==> config.mk <==
export PLATFORM = asap7
export DESIGN_NAME = pe2_layer_ctrl_flat
export DESIGN_NICKNAME = d
export VERILOG_FILES = /design/src/rtl/pe2_layer_ctrl_pkg.sv /design/src/rtl/pe2_layer_ctrl_if.sv /design/src/rtl/pe2_layer_ctrl_win_pos.sv /design/src/rtl/pe2_layer_ctrl.sv /design/src/flat_wrapper.sv
export SDC_FILE = /design/constraint.sdc
export NUM_CORES = 1
export LEC_CHECK = 0
export BUFFER_PORTS_ARGS = -buffer_cell BUFx2_ASAP7_75t_R
export CAP_MARGIN = 0
export CORE_MARGIN = 1
export CORE_UTILIZATION = 40
export CORNER = WC
export CTS_CLUSTER_SIZE = 12
export DETAILED_ROUTE_END_ITERATION = 8
export PLACE_DENSITY = 0.75
export SLEW_MARGIN = 20
export SYNTH_ARGS = -nofsm -noshare
export SYNTH_HDL_FRONTEND = slang
export SYNTH_HIERARCHICAL = 1
export SYNTH_MINIMUM_KEEP_SIZE = 0
export SYNTH_SLANG_ARGS = --single-unit
==> constraint.sdc <==
# times in ps, capacitances in fF
create_clock -name clk -period 500 [get_ports clk]
set_input_delay 50 -clock clk [delete_from_list [all_inputs] [get_ports clk]]
set_output_delay 50 -clock clk [all_outputs]
set_load 2 [all_outputs]
==> src/rtl/pe2_layer_ctrl_pkg.sv <==
// Shared types and defaults for the layer-2 sequencer: state encoding, dimensions
// and the kernel-tap one-hot helper.
package pe2_layer_ctrl_pkg;

  localparam int unsigned OUT_DIM_D = 10;
  localparam int unsigned TAPS_D    = 16;
  localparam int unsigned NPE_D     = 4;
  localparam int unsigned KW        = 16;
  localparam int unsigned ROW_W     = 4;
  localparam int unsigned WIN_W     = 7;

  typedef logic [2:0] state_t;

  localparam state_t S_IDLE  = 3'd0;
  localparam state_t S_KLOAD = 3'd1;
  localparam state_t S_PLOAD = 3'd2;
  localparam state_t S_WLOAD = 3'd3;
  localparam state_t S_MAC   = 3'd4;
  localparam state_t S_WRITE = 3'd5;
  localparam state_t S_ADV   = 3'd6;
  localparam state_t S_DONE  = 3'd7;

  // One-hot tap strobe for one PE; replicated across PEs by the caller.
  function automatic logic [KW-1:0] tap_onehot(input logic [3:0] k);
    logic [KW-1:0] v;
    v = '0;
    v[k] = 1'b1;
    return v;
  endfunction

endpackage

==> src/rtl/pe2_layer_ctrl_if.sv <==
// Control bundle between the layer-2 sequencer (master) and the PE2 datapath (slave).
interface pe2_layer_ctrl_if
  import pe2_layer_ctrl_pkg::*;
#(
  parameter int unsigned NPE = NPE_D
) ();

  logic              start;
  logic              cout_adr_buf13;
  logic              count_max_cout;
  logic              busy;
  logic              done2;
  logic [NPE*KW-1:0] kernel_filter2_en;
  logic              buf13x13_we;
  logic              shift_buf13x13;
  logic              rst_adr_buf13;
  logic              en_adr_buf13;
  logic [KW-1:0]     buf4x4_en;
  logic              count_max_rst;
  logic              count_max_en;
  logic              PE2_mac_rst;
  logic              PE2_mac_en;
  logic              PE2_sh_reg_en;
  logic              PE_counter_rst;
  logic              PE2_counter_en;
  logic              OFM_wr;
  logic [31:0]       OFM_adr_in;

  modport master (
    input  start, cout_adr_buf13, count_max_cout,
    output busy, done2, kernel_filter2_en, buf13x13_we, shift_buf13x13,
           rst_adr_buf13, en_adr_buf13, buf4x4_en, count_max_rst, count_max_en,
           PE2_mac_rst, PE2_mac_en, PE2_sh_reg_en, PE_counter_rst, PE2_counter_en,
           OFM_wr, OFM_adr_in
  );

  modport slave (
    output start, cout_adr_buf13, count_max_cout,
    input  busy, done2, kernel_filter2_en, buf13x13_we, shift_buf13x13,
           rst_adr_buf13, en_adr_buf13, buf4x4_en, count_max_rst, count_max_en,
           PE2_mac_rst, PE2_mac_en, PE2_sh_reg_en, PE_counter_rst, PE2_counter_en,
           OFM_wr, OFM_adr_in
  );

endinterface

==> src/rtl/pe2_layer_ctrl_win_pos.sv <==
// Window position tracker: output row counter and linear window index.
module pe2_win_pos
  import pe2_layer_ctrl_pkg::*;
#(
  parameter int unsigned OUT_DIM = OUT_DIM_D
) (
  input  logic             clk,
  input  logic             rst,
  input  logic             i_clr,
  input  logic             i_row_inc,
  input  logic             i_win_inc,
  output logic [WIN_W-1:0] o_win,
  output logic             o_last_row
);

  logic [ROW_W-1:0] r_row;
  logic [WIN_W-1:0] r_win;

  always_ff @(posedge clk) begin
    if (!rst || i_clr) begin
      r_row <= '0;
      r_win <= '0;
    end else begin
      if (i_row_inc) r_row <= r_row + ROW_W'(1);
      if (i_win_inc) r_win <= r_win + WIN_W'(1);
    end
  end

  assign o_win      = r_win;
  assign o_last_row = (r_row == ROW_W'(OUT_DIM - 1));

endmodule

==> src/rtl/pe2_layer_ctrl.sv <==
// Layer-2 sequencer: loads PE2 kernels, latches the 13x13 maps and sweeps a 4x4
// window over all output positions, one MAC pass and one OFM write per window.
module pe2_layer_ctrl
  import pe2_layer_ctrl_pkg::*;
#(
  parameter int unsigned OUT_DIM  = OUT_DIM_D,
  parameter int unsigned TAPS     = TAPS_D,
  parameter int unsigned NPE      = NPE_D,
  parameter logic [31:0] OFM_BASE = 32'd0
) (
  input logic              clk,
  input logic              rst,
  pe2_layer_ctrl_if.master bus
);

  state_t            r_state, w_next;
  logic [3:0]        r_k, w_k_next;
  logic              w_clr, w_row_inc, w_win_inc, w_last_row, w_wrap;
  logic [WIN_W-1:0]  w_win;
  logic [NPE*KW-1:0] r_kernel;
  logic [KW-1:0]     r_buf4_en;
  logic              r_busy, r_done2, r_pload, r_mac_rst, r_mac, r_write, r_adv;
  logic [31:0]       r_ofm_adr;

  pe2_win_pos #(.OUT_DIM(OUT_DIM)) u_win_pos (
    .clk        (clk),
    .rst        (rst),
    .i_clr      (w_clr),
    .i_row_inc  (w_row_inc),
    .i_win_inc  (w_win_inc),
    .o_win      (w_win),
    .o_last_row (w_last_row)
  );

  always_ff @(posedge clk) begin
    if (!rst) r_state <= S_IDLE;
    else      r_state <= w_next;
  end

  always_comb begin
    w_next    = r_state;
    w_clr     = 1'b0;
    w_row_inc = 1'b0;
    w_win_inc = 1'b0;
    w_k_next  = r_k;
    case (r_state)
      S_IDLE: if (bus.start) begin
        w_next   = S_KLOAD;
        w_clr    = 1'b1;
        w_k_next = 4'd0;
      end
      S_KLOAD: begin
        w_k_next = r_k + 4'd1;
        if (r_k == 4'(TAPS - 1)) w_next = S_PLOAD;
      end
      S_PLOAD: w_next = S_WLOAD;
      S_WLOAD: w_next = S_MAC;
      S_MAC:   if (bus.count_max_cout) w_next = S_WRITE;
      S_WRITE: begin
        w_win_inc = 1'b1;
        w_next    = S_ADV;
      end
      S_ADV: begin
        if (!bus.cout_adr_buf13) begin
          w_next = S_WLOAD;
        end else if (w_last_row) begin
          w_next = S_DONE;
        end else begin
          w_row_inc = 1'b1;
          w_next    = S_WLOAD;
        end
      end
      S_DONE:  w_next = S_IDLE;
      default: w_next = S_IDLE;
    endcase
  end

  // Outputs registered from the next state so they line up with the state they belong to.
  always_ff @(posedge clk) begin
    if (!rst) begin
      r_k       <= '0;
      r_kernel  <= '0;
      r_buf4_en <= '0;
      r_busy    <= 1'b0;
      r_done2   <= 1'b0;
      r_pload   <= 1'b0;
      r_mac_rst <= 1'b0;
      r_mac     <= 1'b0;
      r_write   <= 1'b0;
      r_adv     <= 1'b0;
      r_ofm_adr <= OFM_BASE;
    end else begin
      r_k       <= w_k_next;
      r_kernel  <= (w_next == S_KLOAD) ? {NPE{tap_onehot(w_k_next)}} : '0;
      r_buf4_en <= {KW{w_next == S_WLOAD}};
      r_busy    <= (w_next != S_IDLE);
      r_done2   <= (w_next == S_DONE);
      r_pload   <= (w_next == S_PLOAD);
      // PE2 shift register samples the accumulator on the same edge the MAC clears.
      r_mac_rst <= (w_next == S_PLOAD) || (w_next == S_WRITE);
      r_mac     <= (w_next == S_MAC);
      r_write   <= (w_next == S_WRITE);
      r_adv     <= (w_next == S_ADV);
      if (w_clr)                  r_ofm_adr <= OFM_BASE;
      else if (w_next == S_WRITE) r_ofm_adr <= OFM_BASE + 32'(w_win);
    end
  end

  // ADV strobes follow the live column flag, matching the branch taken this cycle.
  assign w_wrap = r_adv & bus.cout_adr_buf13 & ~w_last_row;

  assign bus.busy              = r_busy;
  assign bus.done2             = r_done2;
  assign bus.kernel_filter2_en = r_kernel;
  assign bus.buf13x13_we       = r_pload;
  assign bus.shift_buf13x13    = w_wrap;
  assign bus.rst_adr_buf13     = r_pload | w_wrap;
  assign bus.en_adr_buf13      = r_adv & ~bus.cout_adr_buf13;
  assign bus.buf4x4_en         = r_buf4_en;
  assign bus.count_max_rst     = r_pload;
  assign bus.count_max_en      = r_mac;
  assign bus.PE2_mac_rst       = r_mac_rst;
  assign bus.PE2_mac_en        = r_mac;
  assign bus.PE2_sh_reg_en     = r_write;
  assign bus.PE_counter_rst    = r_pload;
  assign bus.PE2_counter_en    = r_write;
  assign bus.OFM_wr            = r_write;
  assign bus.OFM_adr_in        = r_ofm_adr;

  // A tap counter already at its maximum on the first MAC cycle indicates a counter fault.
  a_tap_fault: assert property (@(posedge clk) disable iff (!rst)
    (r_state == S_MAC && $past(r_state) == S_WLOAD) |-> !bus.count_max_cout);

endmodule
==> src/flat_wrapper.sv <==
// flat-port wrapper written by rule: the top's interface ports become plain ports
module pe2_layer_ctrl_flat import pe2_layer_ctrl_pkg::*;
#(
  parameter int unsigned OUT_DIM  = OUT_DIM_D,
  parameter int unsigned TAPS     = TAPS_D,
  parameter int unsigned NPE      = NPE_D,
  parameter logic [31:0] OFM_BASE = 32'd0
)
  (clk, rst, bus_start, bus_cout_adr_buf13, bus_count_max_cout, bus_busy, bus_done2, bus_kernel_filter2_en, bus_buf13x13_we, bus_shift_buf13x13, bus_rst_adr_buf13, bus_en_adr_buf13, bus_buf4x4_en, bus_count_max_rst, bus_count_max_en, bus_PE2_mac_rst, bus_PE2_mac_en, bus_PE2_sh_reg_en, bus_PE_counter_rst, bus_PE2_counter_en, bus_OFM_wr, bus_OFM_adr_in);
  pe2_layer_ctrl_if #(.NPE(NPE)) bus_i ();
  input logic clk;
  input logic rst;
  input wire logic [$bits(bus_i.start)-1:0] bus_start;
  input wire logic [$bits(bus_i.cout_adr_buf13)-1:0] bus_cout_adr_buf13;
  input wire logic [$bits(bus_i.count_max_cout)-1:0] bus_count_max_cout;
  output wire logic [$bits(bus_i.busy)-1:0] bus_busy;
  output wire logic [$bits(bus_i.done2)-1:0] bus_done2;
  output wire logic [$bits(bus_i.kernel_filter2_en)-1:0] bus_kernel_filter2_en;
  output wire logic [$bits(bus_i.buf13x13_we)-1:0] bus_buf13x13_we;
  output wire logic [$bits(bus_i.shift_buf13x13)-1:0] bus_shift_buf13x13;
  output wire logic [$bits(bus_i.rst_adr_buf13)-1:0] bus_rst_adr_buf13;
  output wire logic [$bits(bus_i.en_adr_buf13)-1:0] bus_en_adr_buf13;
  output wire logic [$bits(bus_i.buf4x4_en)-1:0] bus_buf4x4_en;
  output wire logic [$bits(bus_i.count_max_rst)-1:0] bus_count_max_rst;
  output wire logic [$bits(bus_i.count_max_en)-1:0] bus_count_max_en;
  output wire logic [$bits(bus_i.PE2_mac_rst)-1:0] bus_PE2_mac_rst;
  output wire logic [$bits(bus_i.PE2_mac_en)-1:0] bus_PE2_mac_en;
  output wire logic [$bits(bus_i.PE2_sh_reg_en)-1:0] bus_PE2_sh_reg_en;
  output wire logic [$bits(bus_i.PE_counter_rst)-1:0] bus_PE_counter_rst;
  output wire logic [$bits(bus_i.PE2_counter_en)-1:0] bus_PE2_counter_en;
  output wire logic [$bits(bus_i.OFM_wr)-1:0] bus_OFM_wr;
  output wire logic [$bits(bus_i.OFM_adr_in)-1:0] bus_OFM_adr_in;
  assign bus_i.start = bus_start;
  assign bus_i.cout_adr_buf13 = bus_cout_adr_buf13;
  assign bus_i.count_max_cout = bus_count_max_cout;
  assign bus_busy = bus_i.busy;
  assign bus_done2 = bus_i.done2;
  assign bus_kernel_filter2_en = bus_i.kernel_filter2_en;
  assign bus_buf13x13_we = bus_i.buf13x13_we;
  assign bus_shift_buf13x13 = bus_i.shift_buf13x13;
  assign bus_rst_adr_buf13 = bus_i.rst_adr_buf13;
  assign bus_en_adr_buf13 = bus_i.en_adr_buf13;
  assign bus_buf4x4_en = bus_i.buf4x4_en;
  assign bus_count_max_rst = bus_i.count_max_rst;
  assign bus_count_max_en = bus_i.count_max_en;
  assign bus_PE2_mac_rst = bus_i.PE2_mac_rst;
  assign bus_PE2_mac_en = bus_i.PE2_mac_en;
  assign bus_PE2_sh_reg_en = bus_i.PE2_sh_reg_en;
  assign bus_PE_counter_rst = bus_i.PE_counter_rst;
  assign bus_PE2_counter_en = bus_i.PE2_counter_en;
  assign bus_OFM_wr = bus_i.OFM_wr;
  assign bus_OFM_adr_in = bus_i.OFM_adr_in;
  pe2_layer_ctrl #(.OUT_DIM(OUT_DIM), .TAPS(TAPS), .NPE(NPE), .OFM_BASE(OFM_BASE)) u_core (.clk(clk), .rst(rst), .bus(bus_i));
endmodule
# Word level (Yosys, flattened, before mapping)
# Cells that the tools add are included.
# W data, S select, Z words.
# word_totals
inputBits,5
elab_cells,66
regBits,97
# op_classes
bitwise,7
n_eq_ne,16
n_mux,16
reduce_logical,8
magnitude_cmp,2
n_addsub,3
# ops
operator,n
$eq A3 B3 Y1 const B,8
$pmux W3 S8,1
$mux W3,5
$eq A3 B2 Y1 const B,4
$add A4 B1 Y4 const B,2
$eq A4 B4 Y1 const B,2
$pmux W4 S2,1
$add A7 B1 Y7 const B,1
$mux W1,7
$eq A3 B1 Y1 const B,2
$lt A4 B5 Y1 const B,1
$demux W1 S4,1
$ge A4 B1 Y1 const B,1
$mux W4,1
$and A1 B1 Y1,3
$logic_not A3 Y1,1
$not A1 Y1,3
$reduce_bool A3 Y1,1
$logic_or A1 B1 Y1,2
$reduce_and A2 Y1,1
$reduce_or A2 Y1,1
$logic_and A1 B1 Y1,1
$logic_not A1 Y1,1
$or A1 B1 Y1,1

# Longest topological paths before layout
# Gate-level depths: netlist of the first run.
# depth
ltp_word,6
ltp_mapped,8

# Modules after synthesis
# The synthesis of the first run kept the hierarchy.
# modules_own_cells
mod,cells_per_inst,seq_area_each_um2,n_inst,area_per_inst_um2
pe2_layer_ctrl,290,11.081,1,31.376
pe2_win_pos,56,3.208,1,7.173

# Least setup slack after synthesis of the first run
# Ideal clock, no wire load.
# synth_timing
path_type,register to register
start,register u_core.r_state[0]
end,register u_core.u_win_pos.r_win[5] (netlist: u_core/u_win_pos/o_win[5])
synth_period_minus_slack_ps,410.6
setup_ps,26.9
path_stages_with_launch,8
required_ps,473.1
arrival_ps,383.7
slack_ps,89.4
cell_sequence,DFFHQNx1 -> INVx2 -> AND3x1 -> INVx2 -> OR5x1 -> OAI21x1 -> OA211x2 -> BUFx6f
# synth_between
elab_cells_between_ends,5
# synth_lines
item,line,source
"start, declared",pe2_layer_ctrl.sv:16,"state_t r_state, w_next;"
"start signal, assigned",pe2_layer_ctrl.sv:37,else r_state <= w_next;
$eq A3 B3 Y1,pe2_layer_ctrl.sv:46,case (r_state)
$mux W1,pe2_layer_ctrl.sv:46,
via u_core.w_win_inc,pe2_layer_ctrl.sv:18,"logic w_clr, w_row_inc, w_win_inc, w_last_row, w_wrap;"
"end signal, assigned",pe2_layer_ctrl_win_pos.sv:25,if (i_win_inc) r_win <= r_win + WIN_W'(1);
"end, declared",pe2_layer_ctrl_win_pos.sv:17,logic [WIN_W-1:0] r_win;
# The timed path passes the listed nets, and every way through them passes these cells.
# A chain may end at the register's enable or synchronous reset.

# Worst setup path after layout of the first run
# layout_timing
start,register u_core.u_win_pos.r_row[0]
end,output port bus_rst_adr_buf13
# layout_between
elab_chain_len,4
# layout_lines
item,line,source
"start, declared",pe2_layer_ctrl_win_pos.sv:16,logic [ROW_W-1:0] r_row;
"start signal, assigned",pe2_layer_ctrl_win_pos.sv:24,if (i_row_inc) r_row <= r_row + ROW_W'(1);
$eq A4 B4 Y1,pe2_layer_ctrl_win_pos.sv:30,assign o_last_row = (r_row == ROW_W'(OUT_DIM - 1));
via u_core.w_last_row,pe2_layer_ctrl.sv:18,
$not A1 Y1,pe2_layer_ctrl.sv:110,assign w_wrap = r_adv & bus.cout_adr_buf13 & ~w_last_row;
$and A1 B1 Y1,pe2_layer_ctrl.sv:110,
$or A1 B1 Y1,pe2_layer_ctrl.sv:117,assign bus.rst_adr_buf13 = r_pload | w_wrap;
"end, declared",flat_wrapper.sv:21,output wire logic [$bits(bus_i.rst_adr_buf13)-1:0] bus_rst_adr_buf13;
# The timed path passes the listed nets, and every way through them passes these cells.

==> results.py, run 1 <==
metrics = {
    "global_routing": {
        "overflow": 0,
        "busiest_layer": "M2",
        "grt_pass1_vias": 2363,
        "grt_usage_pct": 5.64,
        "m2_usage_pct": 12.6,
        "use_m3_pct": 9.62,
        "grt_pass1_wl_um": 1040,
        "gr-usage-m4_pct": 2.38,
        "grt_max_degree": 17,
    },
    "die": {
        "dieArea_um2": 140,
        "rows": 36,
        "start_util_pct": 40.6,
        "die_h_um": 11.8,
        "num_io_pins": 131,
        "die_x_um": 11.8,
        "core_um2": 95.0,
    },
    "pwr": {
        "seqPwrFrac_pct": 62.2,
        "switching_power_mw": 0.0383,
        "p_per_area_mw_per_mm2": 3580,
        "p_leak_nw": 632,
        "p_int_mw": 0.110,
        "pwr-share-comb_pct": 10.6,
        "ir_drop_mv": 1.15,
        "p_clk_share_pct": 27.3,
        "switching_share_pct": 25.6,
    },
    "placed_design": {
        "placed_cells": 439,
        "numPortBuffers": 105,
        "routabilityCongestion": 0.525,
        "post-dp-hpwl_um": 548,
    },
    "setup_path": {
        "worstReg2RegEnd": "u_core/bus.kernel_filter2_en[59]",
        "end_kind": "output pin",
        "critPathMaxStageDelay_ps": 113,
        "worstSetupStartpointType": "flip-flop",
        "critical_path_class": "reg2out",
        "worstPathRequired_ps": 450,
        "reg2regPathDepth": 7,
        "rr_startpoint": "u_core/u_win_pos/r_row[0]",
        "path_max_fanout": 5,
        "critPathArrivalTime_ps": 411,
        "endpoint": "bus_rst_adr_buf13",
        "cp_slowest_cell": "DFFHQNx1",
        "path_cells": "INVx1 -> AND4x1 -> INVx1 -> AND3x1 -> OR2x2 -> BUFx2",
        "cp-startpoint": "u_core/u_win_pos/r_row[0]",
        "ff2ff_setup_slack_ps": 50,
        "cp_common_cell": "INVx1",
    },
    "cts": {
        "ctsLongestPathBuffers": 2,
        "cts_setup_buffers": 0,
        "cts_sinks": 49,
        "cts_buffers": 5,
        "cts.repair.resized": 0,
        "cts_tree": "built",
        "clock_latency_ps": 85,
        "clkTransAtPathRegs_ps": 66,
        "ctsHoldBuffers": 1,
        "htree_num_levels": 2,
        "cts-root-buf": "BUFx2",
    },
    "finish": {
        "n_fill_cell": 486,
        "multiInputGateArea_um2": 13.2,
        "drive_gt1_share_pct": 47.3,
        "syn2layout_area_growth_pct": 8.09,
        "seq_area_um2": 14.3,
        "layout.cells.non_filler": 448,
        "diodes": 0,
        "layout.nets": 380,
    },
    "sta": {
        "worstMarginPinSlew_ps": 192,
        "finalCriticalPeriod_ps": 461,
        "hold_ws_ps": 9.74,
        "fmax_ghz": 2.17,
        "grt_setup_unrepaired": "false",
        "slew_violations": 0,
        "finalHoldViolations": 0,
        "setup_tns_ps": 0,
        "fin_crit_sh_pct": 92.1,
        "timing.slew.headroom_pct": 40.1,
        "setup_viol": 0,
        "clock_skew_ps": 11.0,
    },
    "worst_hold_path": {
        "hold_depth": 2,
        "hp-class": "in2reg",
    },
    "routing": {
        "dr.pass1.iters": 4,
        "via_per_inst": 5.64,
        "vias": 2526,
        "routedWlPerCell_um": 1.49,
        "drc_errors": 0,
        "drtIter0Drc": 44,
        "final_antenna_net_count": 0,
        "routed_wirelength_um": 667,
    },
    "yosys": {
        "ys_types": 33,
        "ys_ff_latch": 49,
        "synth_seq_area_share_pct": 37.1,
        "syn_area_per_cell_um2": 0.111,
        "yosysWarnings": 34,
        "netlist_area_um2": 38.6,
        "synthCells": 346,
    },
    "outcome": {
        "outcome": "finished clean",
    },
    "job": {
        "cap_violations": 0,
    },
}
[placed cells by master, fill, tap and decap left out, types with 2 or more instances in the layout]
cell type / netlist / final
OR3x1: 6 / 6
OR2x2: 4 / 4
AND3x2: 6 / 6
NAND2x1: 13 / 13
AND5x1: 4 / 4
INVx2: 3 / 3
OR4x1: 3 / 3
AND4x1: 4 / 4
XNOR2x1: 2 / 2
OA211x2: 11 / 11
DFFHQNx1: 49 / 49
OA21x2: 6 / 6
AND4x2: 8 / 8
BUFx2: 103 / 114
OAI21x1: 5 / 5
NOR2x1: 4 / 4
INVx1: 51 / 51
AOI21x1: 2 / 2
AND2x2: 21 / 21
AND3x1: 10 / 10
AO32x1: 2 / 2
AO21x1: 14 / 14
TIELOx1: 1 / 25
[how the worst min path moves through the flow]
| stage | from | endpoint | slack [ps] |
|---|---|---|---|
| after global placement | bus_cout_adr_buf13 | u_core/bus.done2 | 104 |
| after global routing | rst | u_core/r_state[1] | 3 |
| final | rst | u_core/r_state[1] | 10 |
| after detailed placement | bus_cout_adr_buf13 | u_core/bus.done2 | 103 |
| after CTS | rst | u_core/r_state[1] | 7 |
| after floorplan | bus_cout_adr_buf13 | u_core/bus.done2 | 63 |
[registers in the layout (all words and copies together) (netlist names)]
| register | flops |
|---|---|
| u_core/bus.OFM_wr | 1 |
| u_core/r_state | 3 |
| u_core/bus.OFM_adr_in | 7 |
| u_core/bus.kernel_filter2_en | 16 |
| u_core/u_win_pos/o_win | 7 |
| u_core/bus.buf4x4_en | 1 |
| u_core/u_win_pos/r_row | 4 |
| u_core/r_k | 4 |
| u_core/bus.PE_counter_rst | 1 |
| u_core/r_adv | 1 |
| u_core/bus.PE2_mac_en | 1 |
| u_core/bus.busy | 1 |
| u_core/bus.PE2_mac_rst | 1 |
| u_core/bus.done2 | 1 |
[logic make-up (layout without fill, tap and decap cells)]
logic type,after synthesis,count (layout),synth area share (%)
buffers and inverters,165,171,28.6
and+or+nand+nor,87,87,21.6
DFF,49,49,37.1
AOI/OAI and AO/OA,42,42,11.6
xor gates and xnor gates,2,2,0.908
other,1,25,0.113
[area by class of cell]
cell class	instances	share of cell area [%]
flip-flops and latches	49	34.3
clock inverters	1	0.175
multi-input cells	131	31.6
repair buffers	108	18.9
tie cells	25	2.62
inverters	55	6.02
well taps	72	5.04
clock buffers	7	1.33
[routing by layer]
layer,wire (µm),vias up
M1,-,1029
M2,249,1213
M3,274,208
M4,79,76
M5,64,0
M6,0,0
M7,0,-
[worst max-delay path, delay by kind of cell (launching register included)]
kind | cells | cell delay, ps
buffers and inverters | 3 | 87
AND/OR/NAND/NOR | 3 | 125
flip-flops | 1 | 113
[Yosys cell counts]
master / n / area [µm²]
OR2x2: 4 / 0.350
AND4x1: 4 / 0.408
INVx2: 3 / 0.175
AND3x1: 10 / 0.875
INVx5: 1 / 0.102
OAI21x1: 5 / 0.583
AND3x2: 6 / 0.612
OR5x1: 1 / 0.117
AND5x1: 4 / 0.467
BUFx2: 103 / 7.51
AOI21x1: 2 / 0.233
OA21x2: 6 / 0.612
BUFx12f: 1 / 0.262
AND2x2: 21 / 1.84
OAI22x1: 1 / 0.146
OR4x2: 1 / 0.117
DFFHQNx1: 49 / 14.3
NOR3x1: 1 / 0.160
NOR2x1: 4 / 0.350
OR3x1: 6 / 0.525
XNOR2x1: 2 / 0.350
OR4x1: 3 / 0.306
AOI211x1: 1 / 0.175
BUFx6f: 4 / 0.583
AND4x2: 8 / 0.933
INVx1: 51 / 2.23
TIELOx1: 1 / 0.0437
NOR2x2: 1 / 0.146
AO32x1: 2 / 0.233
AO21x1: 14 / 1.22
NAND2x1: 13 / 1.14
BUFx3: 2 / 0.175
OA211x2: 11 / 1.28
[power by group through the flow]
stage | registers (mW) | clock network [mW] | logic, mW
finish | 0.0928 | 0.0407 | 0.0157
detailed placement | 0.0967 | 0 | 0.0155
global placement | 0.0967 | 0 | 0.0154
global route | 0.0929 | 0.0443 | 0.0167
CTS | 0.0928 | 0.0416 | 0.0156
floorplan | 0.0965 | 0 | 0.0161
[stage by stage]
stage	worst slack, ps	total power, mW	instance area (µm²)	utilization [%]
floorplan	89.4	0.113	39.6	-
global placement	76.0	0.112	41.0	43.1
detailed placement	67.5	0.112	41.0	43.1
CTS	38.8	0.150	41.7	43.9
global route	20.0	0.154	41.7	43.9
finish	39.4	0.149	41.7	43.9
Power figures use the tool's default switching activity.
==> inputs of run 2 (changes only) <==
--- a/config.mk
+++ b/config.mk
@@ -7,6 +7,7 @@
 export LEC_CHECK = 0
 export BUFFER_PORTS_ARGS = -buffer_cell BUFx2_ASAP7_75t_R
 export CAP_MARGIN = 0
+export CORE_ASPECT_RATIO = 1.1
 export CORE_MARGIN = 1
 export CORE_UTILIZATION = 40
 export CORNER = WC
==> run 2 against run 1 <==
  * Register-to-register slack better by 3 ps
  * Clock power up 5.4%
  * Routed wire length down 0.75%
  * Fmax up 1.2%
  * Flip-flop and latch count unchanged
  * Largest cell class unchanged
==> results.py, run 2 (same netlist as run 1, synthesis figures left out) <==
metrics = {
    "placed_design": {
        "post-dp-hpwl_um": 554,
        "placed_cells": 441,
        "routabilityCongestion": 0.540,
        "numPortBuffers": 105,
    },
    "job": {
        "cap_violations": 0,
    },
    "finish": {
        "multiInputGateArea_um2": 13.2,
        "final_common_cell": "BUFx2",
        "diodes": 0,
        "layout_common_cells": "113 x BUFx2, 51 x INVx1, 49 x DFFHQNx1, 25 x TIELOx1, 21 x AND2x2",
        "seq_area_um2": 14.3,
        "n_fill_cell": 469,
        "layout.nets": 380,
        "drive_gt1_share_pct": 47.2,
        "layout.cells.non_filler": 449,
        "largest_register_ffs": 16,
        "syn2layout_area_growth_pct": 8.28,
    },
    "cts": {
        "cts_setup_buffers": 0,
        "cts-root-buf": "BUFx2",
        "cts_sinks": 49,
        "cts.repair.resized": 0,
        "clock_latency_ps": 84,
        "cts_tree": "built",
        "htree_num_levels": 2,
        "cts_buffers": 5,
        "clkTransAtPathRegs_ps": 68,
        "ctsHoldBuffers": 0,
        "ctsLongestPathBuffers": 2,
    },
    "routing": {
        "dr.pass1.iters": 4,
        "routedWlPerCell_um": 1.47,
        "routed_wirelength_um": 662,
        "final_antenna_net_count": 0,
        "via_per_inst": 5.63,
        "drtIter0Drc": 36,
        "drc_errors": 0,
        "vias": 2527,
    },
    "sta": {
        "fmax_ghz": 2.20,
        "finalHoldViolations": 0,
        "finalCriticalPeriod_ps": 455,
        "timing.slew.headroom_pct": 39.8,
        "slew_violations": 0,
        "worstMarginPinSlew_ps": 193,
        "grt_setup_unrepaired": "false",
        "fin_crit_sh_pct": 91.0,
        "setup_viol": 0,
        "setup_tns_ps": 0,
        "clock_skew_ps": 9.53,
    },
    "die": {
        "core_um2": 92.8,
        "rows": 37,
        "die_h_um": 12.3,
        "die_x_um": 11.4,
        "dieArea_um2": 140,
        "num_io_pins": 131,
        "start_util_pct": 41.5,
    },
    "pwr": {
        "p_int_mw": 0.113,
        "p_per_area_mw_per_mm2": 3630,
        "switching_power_mw": 0.0382,
        "p_clk_share_pct": 28.3,
        "p_leak_nw": 633,
        "ir_drop_mv": 1.26,
        "seqPwrFrac_pct": 61.3,
        "pwr-share-comb_pct": 10.4,
        "switching_share_pct": 25.2,
        "power_mw": 0.151,
    },
    "global_routing": {
        "busiest_layer": "M2",
        "overflow": 0,
        "gr-usage-m4_pct": 3.40,
        "grt_pass1_wl_um": 1020,
        "grt_usage_pct": 5.56,
        "m2_usage_pct": 11.0,
        "use_m3_pct": 10.1,
        "grt_max_degree": 17,
        "grt_pass1_vias": 2359,
    },
    "setup_path": {
        "critical_path_class": "reg2out",
        "path_cells": "INVx1 -> AND4x1 -> INVx1 -> AND3x1 -> OR2x2 -> BUFx2",
        "worstPathRequired_ps": 450,
        "critPathMaxStageDelay_ps": 112,
        "cp_common_cell": "INVx1",
        "cp_slowest_cell": "DFFHQNx1",
        "critPathArrivalTime_ps": 405,
        "worstSetupStartpointType": "flip-flop",
        "reg2regPathDepth": 7,
        "path_max_fanout": 5,
        "end_kind": "output pin",
    },
    "worst_hold_path": {
        "hp-class": "in2reg",
        "hold_depth": 2,
    },
    "outcome": {
        "outcome": "finished clean",
    },
}
==> run 2: changes by cell type in the layout (fill, tap and decap cells not counted) <==
cell,change
BUFx4f,-1
BUFx2,-1
BUFx10,+1
==> run 2: power by group through the flow <==
stage               combinational [mW]  clock, mW  sequential (mW)
finish                          0.0158     0.0429           0.0928
global route                    0.0167     0.0458           0.0929
CTS                             0.0156     0.0436           0.0928
detailed placement              0.0156          0           0.0966
global placement                0.0154          0           0.0966
floorplan                       0.0161          0           0.0965
==> run 2: final timing paths <==
path                              from                               end  slack (ps)
max          u_core/u_win_pos/r_row[0]                 bus_rst_adr_buf13          45
min                                rst                   u_core/bus.busy          10
max reg2reg  u_core/u_win_pos/r_row[0]  u_core/bus.kernel_filter2_en[61]          53
min reg2reg  u_core/u_win_pos/r_row[2]         u_core/u_win_pos/r_row[2]         104
==> run 2: worst max-delay path, delay by kind of cell (launching register included) <==
family,cells,cell delay (ps)
flip-flops,1,112
buffers and inverters,3,84
AND/OR/NAND/NOR,3,125
==> run 2: metrics by stage <==
stage,util [%],setup slack [ps],hold slack [ps],cell area (µm²)
5_1_grt,45.0,25.6,6.44,41.7
3_5_place_dp,44.2,66.6,104,41.0
6_report,45.0,45.0,10.2,41.7
2_1_floorplan,-,89.4,62.5,39.6
4_1_cts,44.9,42.4,2.61,41.7
3_3_place_gp,44.2,74.6,103,41.0
==> run 2: routing by layer <==
layer	wire, µm	part of all wire [%]	vias to the layer above
M7	0	0	-
M1	-	-	1028
M3	272	41	211
M5	58	8.8	0
M6	0	0	0
M2	210	32	1221
M4	120	18	67
==> run 2: area by class of cell <==
class / instances / share of cell area [%]
clock inverter: 1 / 0.175
timing repair buffer: 108 / 18.9
tap: 74 / 5.17
multi-input combinational: 131 / 31.6
inverter: 55 / 6.01
sequential: 49 / 34.2
tie: 25 / 2.62
clock buffer: 6 / 1.36
